**src/rtl/dmem_port_arbiter.sv**
```systemverilog
// Shares the single data-memory port between the load buffer and the committed-store buffer.
// One dmem request is outstanding at most. A new request can issue in the same cycle as dmem_resp.
module dmem_port_arbiter #(
  parameter int ROB_IDX_W    = 5,
  parameter int STARVE_LIMIT = 4
) (
  input  logic                 clk,
  input  logic                 rst,
  input  logic                 flush,
  input  logic                 ld_req_valid,
  output logic                 ld_req_ready,
  input  logic [31:0]          ld_req_addr,
  input  logic [3:0]           ld_req_rmask,
  input  logic [ROB_IDX_W-1:0] ld_req_tag,
  input  logic                 st_req_valid,
  input  logic                 st_req_urgent,
  output logic                 st_req_ready,
  input  logic [31:0]          st_req_addr,
  input  logic [3:0]           st_req_wmask,
  input  logic [31:0]          st_req_wdata,
  input  logic [ROB_IDX_W-1:0] st_req_tag,
  output logic                 ld_resp_valid,
  output logic [ROB_IDX_W-1:0] ld_resp_tag,
  output logic [31:0]          ld_resp_rdata,
  output logic                 st_done_valid,
  output logic [ROB_IDX_W-1:0] st_done_tag,
  output logic [31:0]          dmem_addr,
  output logic [3:0]           dmem_rmask,
  output logic [3:0]           dmem_wmask,
  output logic [31:0]          dmem_wdata,
  input  logic [31:0]          dmem_rdata,
  input  logic                 dmem_resp
);

  localparam int CNT_W = $clog2(STARVE_LIMIT + 1);

  typedef enum logic [1:0] {
    IDLE    = 2'd0,
    WAIT_LD = 2'd1,
    WAIT_ST = 2'd2
  } state_t;

  state_t               state_r, state_next_s;
  logic [CNT_W-1:0]     starve_cnt_r, starve_next_s;
  logic                 kill_r, kill_next_s;
  logic [ROB_IDX_W-1:0] tag_r;
  logic                 slot_s, ld_eligible_s, st_win_s, ld_win_s;
  logic                 unused_addr_lsb_s;

  // The byte offset is dropped because dmem is word-addressed.
  assign unused_addr_lsb_s = ^{ld_req_addr[1:0], st_req_addr[1:0]};

  // Issue-slot arbitration. Stores win when urgent, when starved, or when no load can go.
  always_comb begin
    slot_s        = (state_r == IDLE) || dmem_resp;
    ld_eligible_s = ld_req_valid && !flush;
    st_win_s      = slot_s && st_req_valid &&
                    (st_req_urgent || (starve_cnt_r >= CNT_W'(STARVE_LIMIT)) || !ld_eligible_s);
    ld_win_s      = slot_s && !st_win_s && ld_eligible_s;
    ld_req_ready  = ld_win_s;
    st_req_ready  = st_win_s;
  end

  // Next-state logic for the FSM, the starvation counter and the kill flag.
  always_comb begin
    state_next_s  = state_r;
    starve_next_s = starve_cnt_r;
    kill_next_s   = kill_r;
    case (state_r)
      IDLE, WAIT_LD, WAIT_ST: begin
        if (st_win_s) begin
          state_next_s = WAIT_ST;
        end else if (ld_win_s) begin
          state_next_s = WAIT_LD;
        end else if (slot_s) begin
          state_next_s = IDLE;
        end else begin
          state_next_s = state_r;
        end
      end
      default: state_next_s = IDLE;
    endcase

    if (st_win_s) begin
      starve_next_s = '0;
    end else if (ld_win_s && st_req_valid && (starve_cnt_r < CNT_W'(STARVE_LIMIT))) begin
      starve_next_s = starve_cnt_r + CNT_W'(1);
    end else begin
      starve_next_s = starve_cnt_r;
    end

    // A flush that coincides with dmem_resp is handled directly at the response register.
    if (st_win_s || ld_win_s) begin
      kill_next_s = 1'b0;
    end else if ((state_r == WAIT_LD) && flush && !dmem_resp) begin
      kill_next_s = 1'b1;
    end else begin
      kill_next_s = kill_r;
    end
  end

  // State, the dmem request registers and the response pulses.
  always_ff @(posedge clk) begin
    if (rst) begin
      state_r       <= IDLE;
      starve_cnt_r  <= '0;
      kill_r        <= 1'b0;
      tag_r         <= '0;
      dmem_addr     <= 32'd0;
      dmem_rmask    <= 4'd0;
      dmem_wmask    <= 4'd0;
      dmem_wdata    <= 32'd0;
      ld_resp_valid <= 1'b0;
      ld_resp_tag   <= '0;
      ld_resp_rdata <= 32'd0;
      st_done_valid <= 1'b0;
      st_done_tag   <= '0;
    end else begin
      state_r      <= state_next_s;
      starve_cnt_r <= starve_next_s;
      kill_r       <= kill_next_s;

      if (st_win_s) begin
        dmem_addr  <= {st_req_addr[31:2], 2'b00};
        dmem_wdata <= st_req_wdata;
        dmem_wmask <= st_req_wmask;
        dmem_rmask <= 4'd0;
        tag_r      <= st_req_tag;
      end else if (ld_win_s) begin
        dmem_addr  <= {ld_req_addr[31:2], 2'b00};
        dmem_rmask <= ld_req_rmask;
        dmem_wmask <= 4'd0;
        tag_r      <= ld_req_tag;
      end else begin
        dmem_rmask <= 4'd0;
        dmem_wmask <= 4'd0;
      end

      ld_resp_valid <= (state_r == WAIT_LD) && dmem_resp && !kill_r && !flush;
      if ((state_r == WAIT_LD) && dmem_resp) begin
        ld_resp_rdata <= dmem_rdata;
        ld_resp_tag   <= tag_r;
      end

      st_done_valid <= (state_r == WAIT_ST) && dmem_resp;
      if ((state_r == WAIT_ST) && dmem_resp) begin
        st_done_tag <= tag_r;
      end
    end
  end

endmodule

```
**config.mk**
```make
export PLATFORM = asap7
export DESIGN_NAME = dmem_port_arbiter
export DESIGN_NICKNAME = d
export VERILOG_FILES = /design/src/rtl/dmem_port_arbiter.sv
export SDC_FILE = /design/constraint.sdc
export NUM_CORES = 1
export LEC_CHECK = 0
export ABC_AREA = 1
export BUFFER_PORTS_ARGS = -buffer_cell BUFx4_ASAP7_75t_R
export CAP_MARGIN = 5
export CORE_AREA = 1 1 15 15.2
export CORNER = TC
export DETAILED_ROUTE_END_ITERATION = 8
export DIE_AREA = 0 0 16 16.2
export HOLD_SLACK_MARGIN = 6.0
export PLACE_DENSITY = 0.83
export SLEW_MARGIN = 40
export SYNTH_ARGS = -nofsm -noshare
export SYNTH_HDL_FRONTEND = slang
export SYNTH_SLANG_ARGS = --single-unit
```
**constraint.sdc**
```tcl
# times in ps, capacitances in fF
create_clock -name clk -period 346 [get_ports clk]
set_clock_uncertainty 10 [all_clocks]
set_input_delay 51.9 -clock clk [delete_from_list [all_inputs] [get_ports clk]]
set_output_delay 51.9 -clock clk [all_outputs]
set_load 2 [all_outputs]
```
==> results of run 1 <==
[final cells by class]
cell class              instances  area, um2  area share
well taps                     104       3.03      0.0232
flip-flops and latches        125       36.5       0.279
tie cells                       2     0.0875    0.000668
multi-input cells             330       35.9       0.274
inverters                     221       9.71      0.0742
clock inverters                 8       1.31      0.0100
clock buffers                  24       5.64      0.0431
repair buffers                418       38.8       0.296
[routing by layer]
layer	part of all wire	up-vias
M6	0	0
M2	0.35	3617
M5	0.052	0
M3	0.47	488
M7	0	-
M4	0.12	150
M1	-	2963
[worst paths after layout]
path,to,slack (ps),cells past startpoint
min,tag_r[4],8,4
max reg2reg,dmem_wdata[24],41,8
max,ld_req_ready,12,4
min reg2reg,dmem_wdata[17],43,1
[cells by family (layout without fill, tap and decap cells)]
kind of cell           after synthesis  count (layout)
DFF                                125             125
other                                1               2
AOI/OAI and AO/OA                  126             126
buffers and inverters              264             671
and+or+nand+nor                    204             204
[what timing repair did]
action / CTS / global route
setup buffers: 1 / 1
gates resized for setup: 1 / 0
setup endpoints to repair: 1 / 1
pin swaps: 1 / 0
hold endpoints to repair: 77 / 0
hold buffers: 137 / 0
[flip-flops by register name, summed over array words and instances, names as in the netlist]
signal / cells
ld_resp_rdata: 32
dmem_rmask: 4
st_done_tag: 5
ld_resp_tag: 5
tag_r: 5
dmem_wmask: 4
dmem_addr: 30
dmem_wdata: 32
st_done_valid: 1
starve_cnt_r: 3
kill_r: 1
state_r: 2
ld_resp_valid: 1
[power by group through the flow]
stage | sequential, mW | combinational, mW | clock (mW)
3_3_place_gp | 0.483 | 0.202 | 0
2_1_floorplan | 0.482 | 0.119 | 0
5_1_grt | 0.471 | 0.243 | 0.584
6_report | 0.470 | 0.233 | 0.564
4_1_cts | 0.471 | 0.231 | 0.570
3_5_place_dp | 0.484 | 0.204 | 0
[critical path, stage by stage, from the launching register on]
cell      delay, ps
DFFHQNx1         71
AND2x2           34
OAI21x1          21
NOR2x2           28
BUFx4            36
[cells in the final DEF, fill, tap and decap left out, types with 4 or more instances in the layout]
| cell | Yosys | final |
|---|---|---|
| BUFx6f | 5 | 6 |
| INVx1 | 219 | 218 |
| BUFx10 | 0 | 18 |
| BUFx2 | 28 | 137 |
| INVx6 | 0 | 4 |
| NOR2x1 | 42 | 42 |
| DFFHQNx1 | 125 | 124 |
| NAND2x1 | 80 | 80 |
| AND3x1 | 34 | 34 |
| AND2x2 | 7 | 7 |
| AOI21x1 | 35 | 35 |
| OA211x2 | 43 | 43 |
| BUFx3 | 7 | 11 |
| BUFx4 | 0 | 265 |
| BUFx24 | 0 | 4 |
| NOR3x1 | 26 | 26 |
| OAI21x1 | 13 | 13 |
| OAI22x1 | 32 | 32 |
[stage by stage]
stage	hold slack (ps)	setup slack [ps]	power, mW
6_report	7.64	12.0	1.27
5_1_grt	6.28	0.285	1.30
4_1_cts	6.14	8.53	1.27
3_5_place_dp	42.4	62.0	0.687
3_3_place_gp	42.3	63.2	0.686
2_1_floorplan	41.1	76.9	0.602
==> qor.yml, run 1 <==
status:
  status: "complete, no violations"
power:
  cellPowerDensity_mw_per_mm2: 9690
  p_comb_frac: 0.184
  p_seq_frac: 0.371
  power_frac_clock: 0.445
  switching_share: 0.255
  power_switching_mw: 0.323
  ir_worst_vdd_mv: 3.82
  total_leakage_power_nw: 128
  internal_power_mw: 0.945
setup_path:
  cp_max_fo: 6
  end_kind: "primary output"
  crit_required_ps: 284
  critPathLaunch: "state_r[0]"
  r2r-start: "state_r[0]"
  cp-start-kind: "register"
  arrival_ps: 272
  crit_type: "reg2out"
placed_design:
  gp_congestion: 0.546
  io_buffers: 264
  dp_hpwl_um: 1430
  dpl_cell_area_um2: 114
  dp.cells: 1061
routing:
  dr_wl_m4_um: 268
  first_pass_iters: 3
  drt-total-wl_um: 2150
  routedWlPerCell_um: 1.75
  viasPerCell: 5.86
  detail-route-antenna-nets: 0
  wl_m3_um: 1010
  wl_m2_um: 763
  drc_errors: 0
  drt_iter0_drc: 68
  vias: 7218
global_routing:
  grt_overflow_total: 0
  grt_pass1_wl_um: 3410
  busiest_layer: "M2"
  grt.m4_usage: 0.0539
  grt_use_total: 0.102
  grt_pass1_vias: 7079
  m3_usage: 0.204
  grt_max_degree: 76
  use_m2: 0.208
final_layout:
  nNetsFinal: 1268
  final_core_util: 0.669
  layoutNonFillerInstCount: 1232
  num_antenna_cells: 0
  drive_gt1_frac: 0.457
  final_area_um2: 131
  synthToLayoutAreaGrowth_pct: 51.8
  n_fill_cell: 923
timing:
  period_share: 0.965
  fin_crit_ps: 334
  drv_slew: 0
  setup_viol: 0
  tightest_slew_ps: 168
  final_hold_viol_count: 0
  fin_tns_setup_ps: 0
  rsz0062_at_grt: "false"
  slew_headroom: 0.474
  fmax_mhz: 2990
synthesis:
  ys_top_cells_by_count: "219 x INVx1, 125 x DFFHQNx1, 80 x NAND2x1, 43 x OA211x2, 42 x NOR2x1"
  synth_xor_area_frac: 0
  yosysTopAreaCellShare: 0.423
  synth_fa_ha_area_frac: 0
  yosys_warnings: 1
  async_reset_ff_frac: 0
  synth_area_per_cell_um2: 0.120
  synthCells: 720
  synth_most_common_cell: "INVx1"
  yosys.area.top_type: "DFFHQNx1"
  synthTopCellsByArea: "DFFHQNx1 42%, INVx1 11%, NAND2x1 8.1%"
  synth_comb_area_leader: "simple AND/OR/NAND/NOR gates"
  ys_seq_area_frac: 0.423
  synth_ff_type: "DFFHQNx1"
  synth_compound_area_frac: 0.181
  yosys.cell_types.count: 24
  ys_ff_latch: 125
  netlist_area_um2: 86.3
  synth-simple-area-share: 0.236
clock_network:
  cts_sinks: 125
  clockRootBuffer: "BUFx4"
  clk_pin_slew_ps: 15
  htreeDepth: 4
  cts-buffers-inserted: 17
  worstSkewPairLatency_ps: 82
  cts_tree: "done"
  clock_path_buffers: 2
die:
  die_y_um: 16.2
  core_um2: 196
  die_width_um: 16
  num_rows: 52
  io_pins: 271
  die_area_um2: 259
  start_util: 0.441
job:
  drv_cap: 0
hold_path:
  min-delay-start: "st_req_tag[4]"
  hp-class: "in2reg"
No activity file was read; power rests on OpenSTA's default activity.
==> run 2: changes to the inputs <==
- CAP_MARGIN: 5 -> 20
- clock period: 346 -> 320 ps (I/O delays scaled with it)
==> qor.yml, run 2 (synthesis gave the netlist of run 1 again) <==
global_routing:
  grt_pass1_vias: 7191
  grt_overflow_total: 0
  grt_pass1_wl_um: 3530
  grt_use_total: 0.106
  grt_max_degree: 66
final_layout:
  final_core_util: 0.669
  top_regs: "dmem_wdata x32, ld_resp_rdata x32, dmem_addr x30"
  final_area_um2: 131
  layout_commonest_cell: "BUFx4"
  mostFrequentLayoutCells: "264 x BUFx4, 217 x INVx1, 144 x BUFx2"
  nNetsFinal: 1287
  synthToLayoutAreaGrowth_pct: 51.8
  num_antenna_cells: 0
  drive_gt1_frac: 0.465
timing:
  drv_slew: 0
  setup_slack_ps: 12.6
  slew_headroom: 0.570
  fin_crit_ps: 307
  tightest_slew_ps: 138
  fmax_mhz: 3250
  final_hold_viol_count: 0
  rsz0062_at_grt: "false"
  period_share: 0.961
  setup_viol: 0
power:
  cellPowerDensity_mw_per_mm2: 9740
  p_comb_frac: 0.203
  p_seq_frac: 0.399
  total_leakage_power_nw: 129
  finalPower_mw: 1.28
  switching_share: 0.256
  power_frac_clock: 0.398
  ir_worst_vdd_mv: 4.55
  power_switching_mw: 0.327
  internal_power_mw: 0.948
routing:
  first_pass_iters: 4
  detail-route-antenna-nets: 0
  drc_errors: 0
  viasPerCell: 5.81
  routedWlPerCell_um: 1.79
  drt-total-wl_um: 2240
  drt_iter0_drc: 72
  vias: 7262
clock_network:
  cts_sinks: 125
  worstSkewPairLatency_ps: 81
  clock_path_buffers: 2
  htreeDepth: 4
  clockRootBuffer: "BUFx4"
  cts_tree: "done"
  clk_pin_slew_ps: 14
  cts-buffers-inserted: 17
setup_path:
  arrival_ps: 249
  slowest_delay_ps: 55
  cp_max_fo: 5
  crit_type: "reg2out"
  cp-start-kind: "register"
  end_kind: "primary output"
  crit_buf_inv: 3
  crit_required_ps: 262
  path_cells: "INVx1 -> NOR2x1 -> NAND2x2 -> NAND2x2 -> INVx2 -> BUFx4"
  cpMostUsedCell: "NAND2x2"
  worst_path_max_delay_cell: "DFFHQNx1"
  cp_top_family: "simple AND/OR/NAND/NOR gates"
die:
  io_pins: 271
  die_width_um: 16
  start_util: 0.441
  core_um2: 196
  num_rows: 52
  die_area_um2: 259
  die_y_um: 16.2
job:
  drv_cap: 0
placed_design:
  post-place-ws_ps: 29.4
  gp_congestion: 0.549
  dpl_cell_area_um2: 114
  io_buffers: 264
  dp_hpwl_um: 1470
status:
  status: "complete, no violations"
hold_path:
  hp-class: "in2reg"
run 2: cell count changes in the layout (fill, tap and decap cells not counted), sizes merged:
cell	change
BUF	+19
CKINVDC	-2
run 2: final timing paths:
path / startpoint / endpoint / slack, ps / depth (start not counted)
setup / recovery: starve_cnt_r[2] / st_req_ready / 13 / 6
hold / removal: st_req_valid / starve_cnt_r[0] / 8 / 4
setup reg to reg: starve_cnt_r[2] / dmem_wdata[8] / 32 / 10
hold reg to reg: dmem_wdata[19] / dmem_wdata[19] / 43 / 1
run 2: final cells by class:
type                       count  area (um2)
clock buffer                  24        4.72
clock inverter                 6       0.554
fill                         942        64.6
inverter                     221        9.72
multi-input combinational    330        35.9
sequential                   125        36.5
tap                          104        3.03
tie                            2      0.0875
timing repair buffer         437        40.5
run 2: worst register-to-register path, stage delays in order, from the launching register on:
cell and delay (ps):
DFFHQNx1 54, INVx1 15, NOR2x1 21, NAND2x2 20, NAND2x2 17, BUFx3 23, BUFx3 19, NOR2x2 12
INVx2 19, BUFx6f 36, OAI22x1 26
run 2: per-layer routing:
layer  track usage  wire length [um]  up-vias
M4          0.0535               256      148
M6               0                 0        0
M3           0.213              1080      480
M7               0                 0        -
M1               -                 -     2999
M2           0.213               782     3633
M5          0.0360               121        2
run 2: timing repair:
action	4_1_cts	5_1_grt
gates resized for setup	0	2
hold buffers	142	1
pin swaps	1	4
setup buffers	1	11
setup endpoints to repair	2	2
endpoints found under the hold margin	79	1
run 2: power by group through the flow:
stage               clock (mW)  combinational [mW]  sequential (mW)
finish                   0.507               0.259            0.509
global route             0.526               0.271            0.509
CTS                      0.512               0.253            0.509
detailed placement           0               0.222            0.523
global placement             0               0.221            0.522
floorplan                    0               0.129            0.522
run 2: metrics by stage:
stage	TNS, ps	instances	hold WS [ps]
floorplan	0	721	41.0
global placement	0	1064	42.3
detailed placement	0	1064	42.4
CTS	-13.3	1237	6.62
global route	0	1249	6.04
finish	0	1249	8.40
==> run 3: changes to the inputs <==
- PLACE_DENSITY: 0.83 -> 0.86
- clock period: 320 -> 260 ps (I/O delays scaled with it)
==> qor.yml, run 3 (synthesis gave the netlist of run 1 again) <==
timing:
  drv_slew: 0
  setup_slack_ps: -30.5
  rsz0062_at_grt: "true"
  setup_viol: 30
  final_hold_viol_count: 0
  fmax_mhz: 3440
  fin_crit_ps: 290
  period_share: 1.12
  slew_headroom: 0.707
  tightest_slew_ps: 93.9
final_layout:
  layoutNonFillerInstCount: 1362
  n_fill_cell: 803
  nNetsFinal: 1399
  num_antenna_cells: 0
  drive_gt1_frac: 0.513
  synthToLayoutAreaGrowth_pct: 63.5
  final_core_util: 0.721
  top_regs: "dmem_wdata x32, ld_resp_rdata x32, dmem_addr x30"
  mostFrequentLayoutCells: "263 x BUFx4, 250 x BUFx2, 217 x INVx1"
  layout_commonest_cell: "BUFx4"
clock_network:
  cts-buffers-inserted: 17
  clock_path_buffers: 2
  clockRootBuffer: "BUFx4"
  cts_tree: "done"
  clk_pin_slew_ps: 15
  cts_sinks: 125
  htreeDepth: 4
  worstSkewPairLatency_ps: 82
setup_path:
  crit_buf_inv: 2
  worst_path_max_delay_cell: "DFFHQNx1"
  path_cells: "BUFx3 -> AND2x4 -> OAI21x1 -> NOR2x2 -> BUFx6f"
  slowest_delay_ps: 56
  cp_top_family: "flip-flops"
  cp_max_fo: 2
  end_kind: "primary output"
  arrival_ps: 241
  cp-start-kind: "register"
  crit_required_ps: 211
  crit_type: "reg2out"
global_routing:
  grt_pass1_vias: 7891
  grt_max_degree: 50
  grt_pass1_wl_um: 3830
  grt_use_total: 0.116
  grt_overflow_total: 0
hold_path:
  hp-class: "in2reg"
routing:
  drt_iter0_drc: 139
  drc_errors: 0
  first_pass_iters: 4
  drt-total-wl_um: 2580
  routedWlPerCell_um: 1.89
  vias: 7959
  detail-route-antenna-nets: 0
  viasPerCell: 5.84
die:
  start_util: 0.441
  die_area_um2: 259
  core_um2: 196
  die_y_um: 16.2
  io_pins: 271
  die_width_um: 16
  num_rows: 52
status:
  status: "complete, but fails checks"
  violations: "setup timing"
placed_design:
  gp_congestion: 0.561
  io_buffers: 264
  dp_hpwl_um: 1520
  dp.cells: 1071
job:
  drv_cap: 0
power:
  total_leakage_power_nw: 141
  ir_worst_vdd_mv: 4.43
  cellPowerDensity_mw_per_mm2: 12000
run 3: changes by cell type in the layout (fill, tap and decap cells not counted), moves of 2 or more:
cell,change
BUFx4f,+3
INVx5,-4
BUFx6f,+6
BUFx3,-5
BUFx12f,+3
BUFx24,+2
BUFx2,+106
INVx3,+2
run 3: final timing paths:
check,startpoint,to,slack [ps],depth (start not counted)
hold / removal,st_req_addr[25],dmem_addr[25],10,5
setup / recovery,state_r[1],ld_req_ready,-30,5
hold reg to reg,kill_r,ld_resp_valid,42,1
setup reg to reg,state_r[0],ld_resp_rdata[4],-10,7
run 3: per-stage QoR:
step	area [um2]	TNS, ps	power (mW)	hold slack (ps)	worst slack (ps)
3_5_place_dp	115	0	0.921	42.0	8.46
4_1_cts	138	-59.6	1.68	-2.07	-32.7
3_3_place_gp	115	0	0.918	41.8	9.47
2_1_floorplan	86.3	-131	0.800	32.0	-4.48
6_report	141	-240	1.69	9.72	-30.5
5_1_grt	141	-485	1.73	5.50	-42.5
run 3: worst min-delay path, stage by stage:
cell     delay, ps
BUFx2           15
BUFx4           24
AND3x1          17
NOR2x1          12
AOI21x1          9
run 3: layer usage:
metal  wire (um)  GRT usage  vias up
M1             -          -     3224
M2           828      0.220     4006
M3          1290      0.245      578
M4           338     0.0647      151
M5           123     0.0349        0
M6             0          0        0
M7             0          0        -
run 3: layout make-up:
class | count | area [um2] | share of cell area
Sequential cell | 125 | 36.5 | 0.258
Tie cell | 2 | 0.0875 | 0.000620
Clock buffer | 27 | 5.76 | 0.0408
Tap cell | 104 | 3.03 | 0.0215
Inverter | 221 | 9.74 | 0.0690
Timing Repair Buffer | 549 | 49.7 | 0.352
Multi-Input combinational cell | 330 | 36.0 | 0.255
Clock inverter | 4 | 0.335 | 0.00238
run 3: power by group:
group / total, mW / switching [mW] / internal (mW)
Clock: 0.708 / 0.242 / 0.466
Combinational: 0.354 / 0.158 / 0.195
Sequential: 0.627 / 0.0161 / 0.611
Total: 1.69 / 0.417 / 1.27
run 3: what timing repair did:
item,in CTS,in global routing
pin swaps,5,3
setup buffers,7,0
endpoints found under the setup margin,2,44
cloned,0,3
hold buffers,223,27
hold endpoints to repair,113,28
resized for setup,6,15
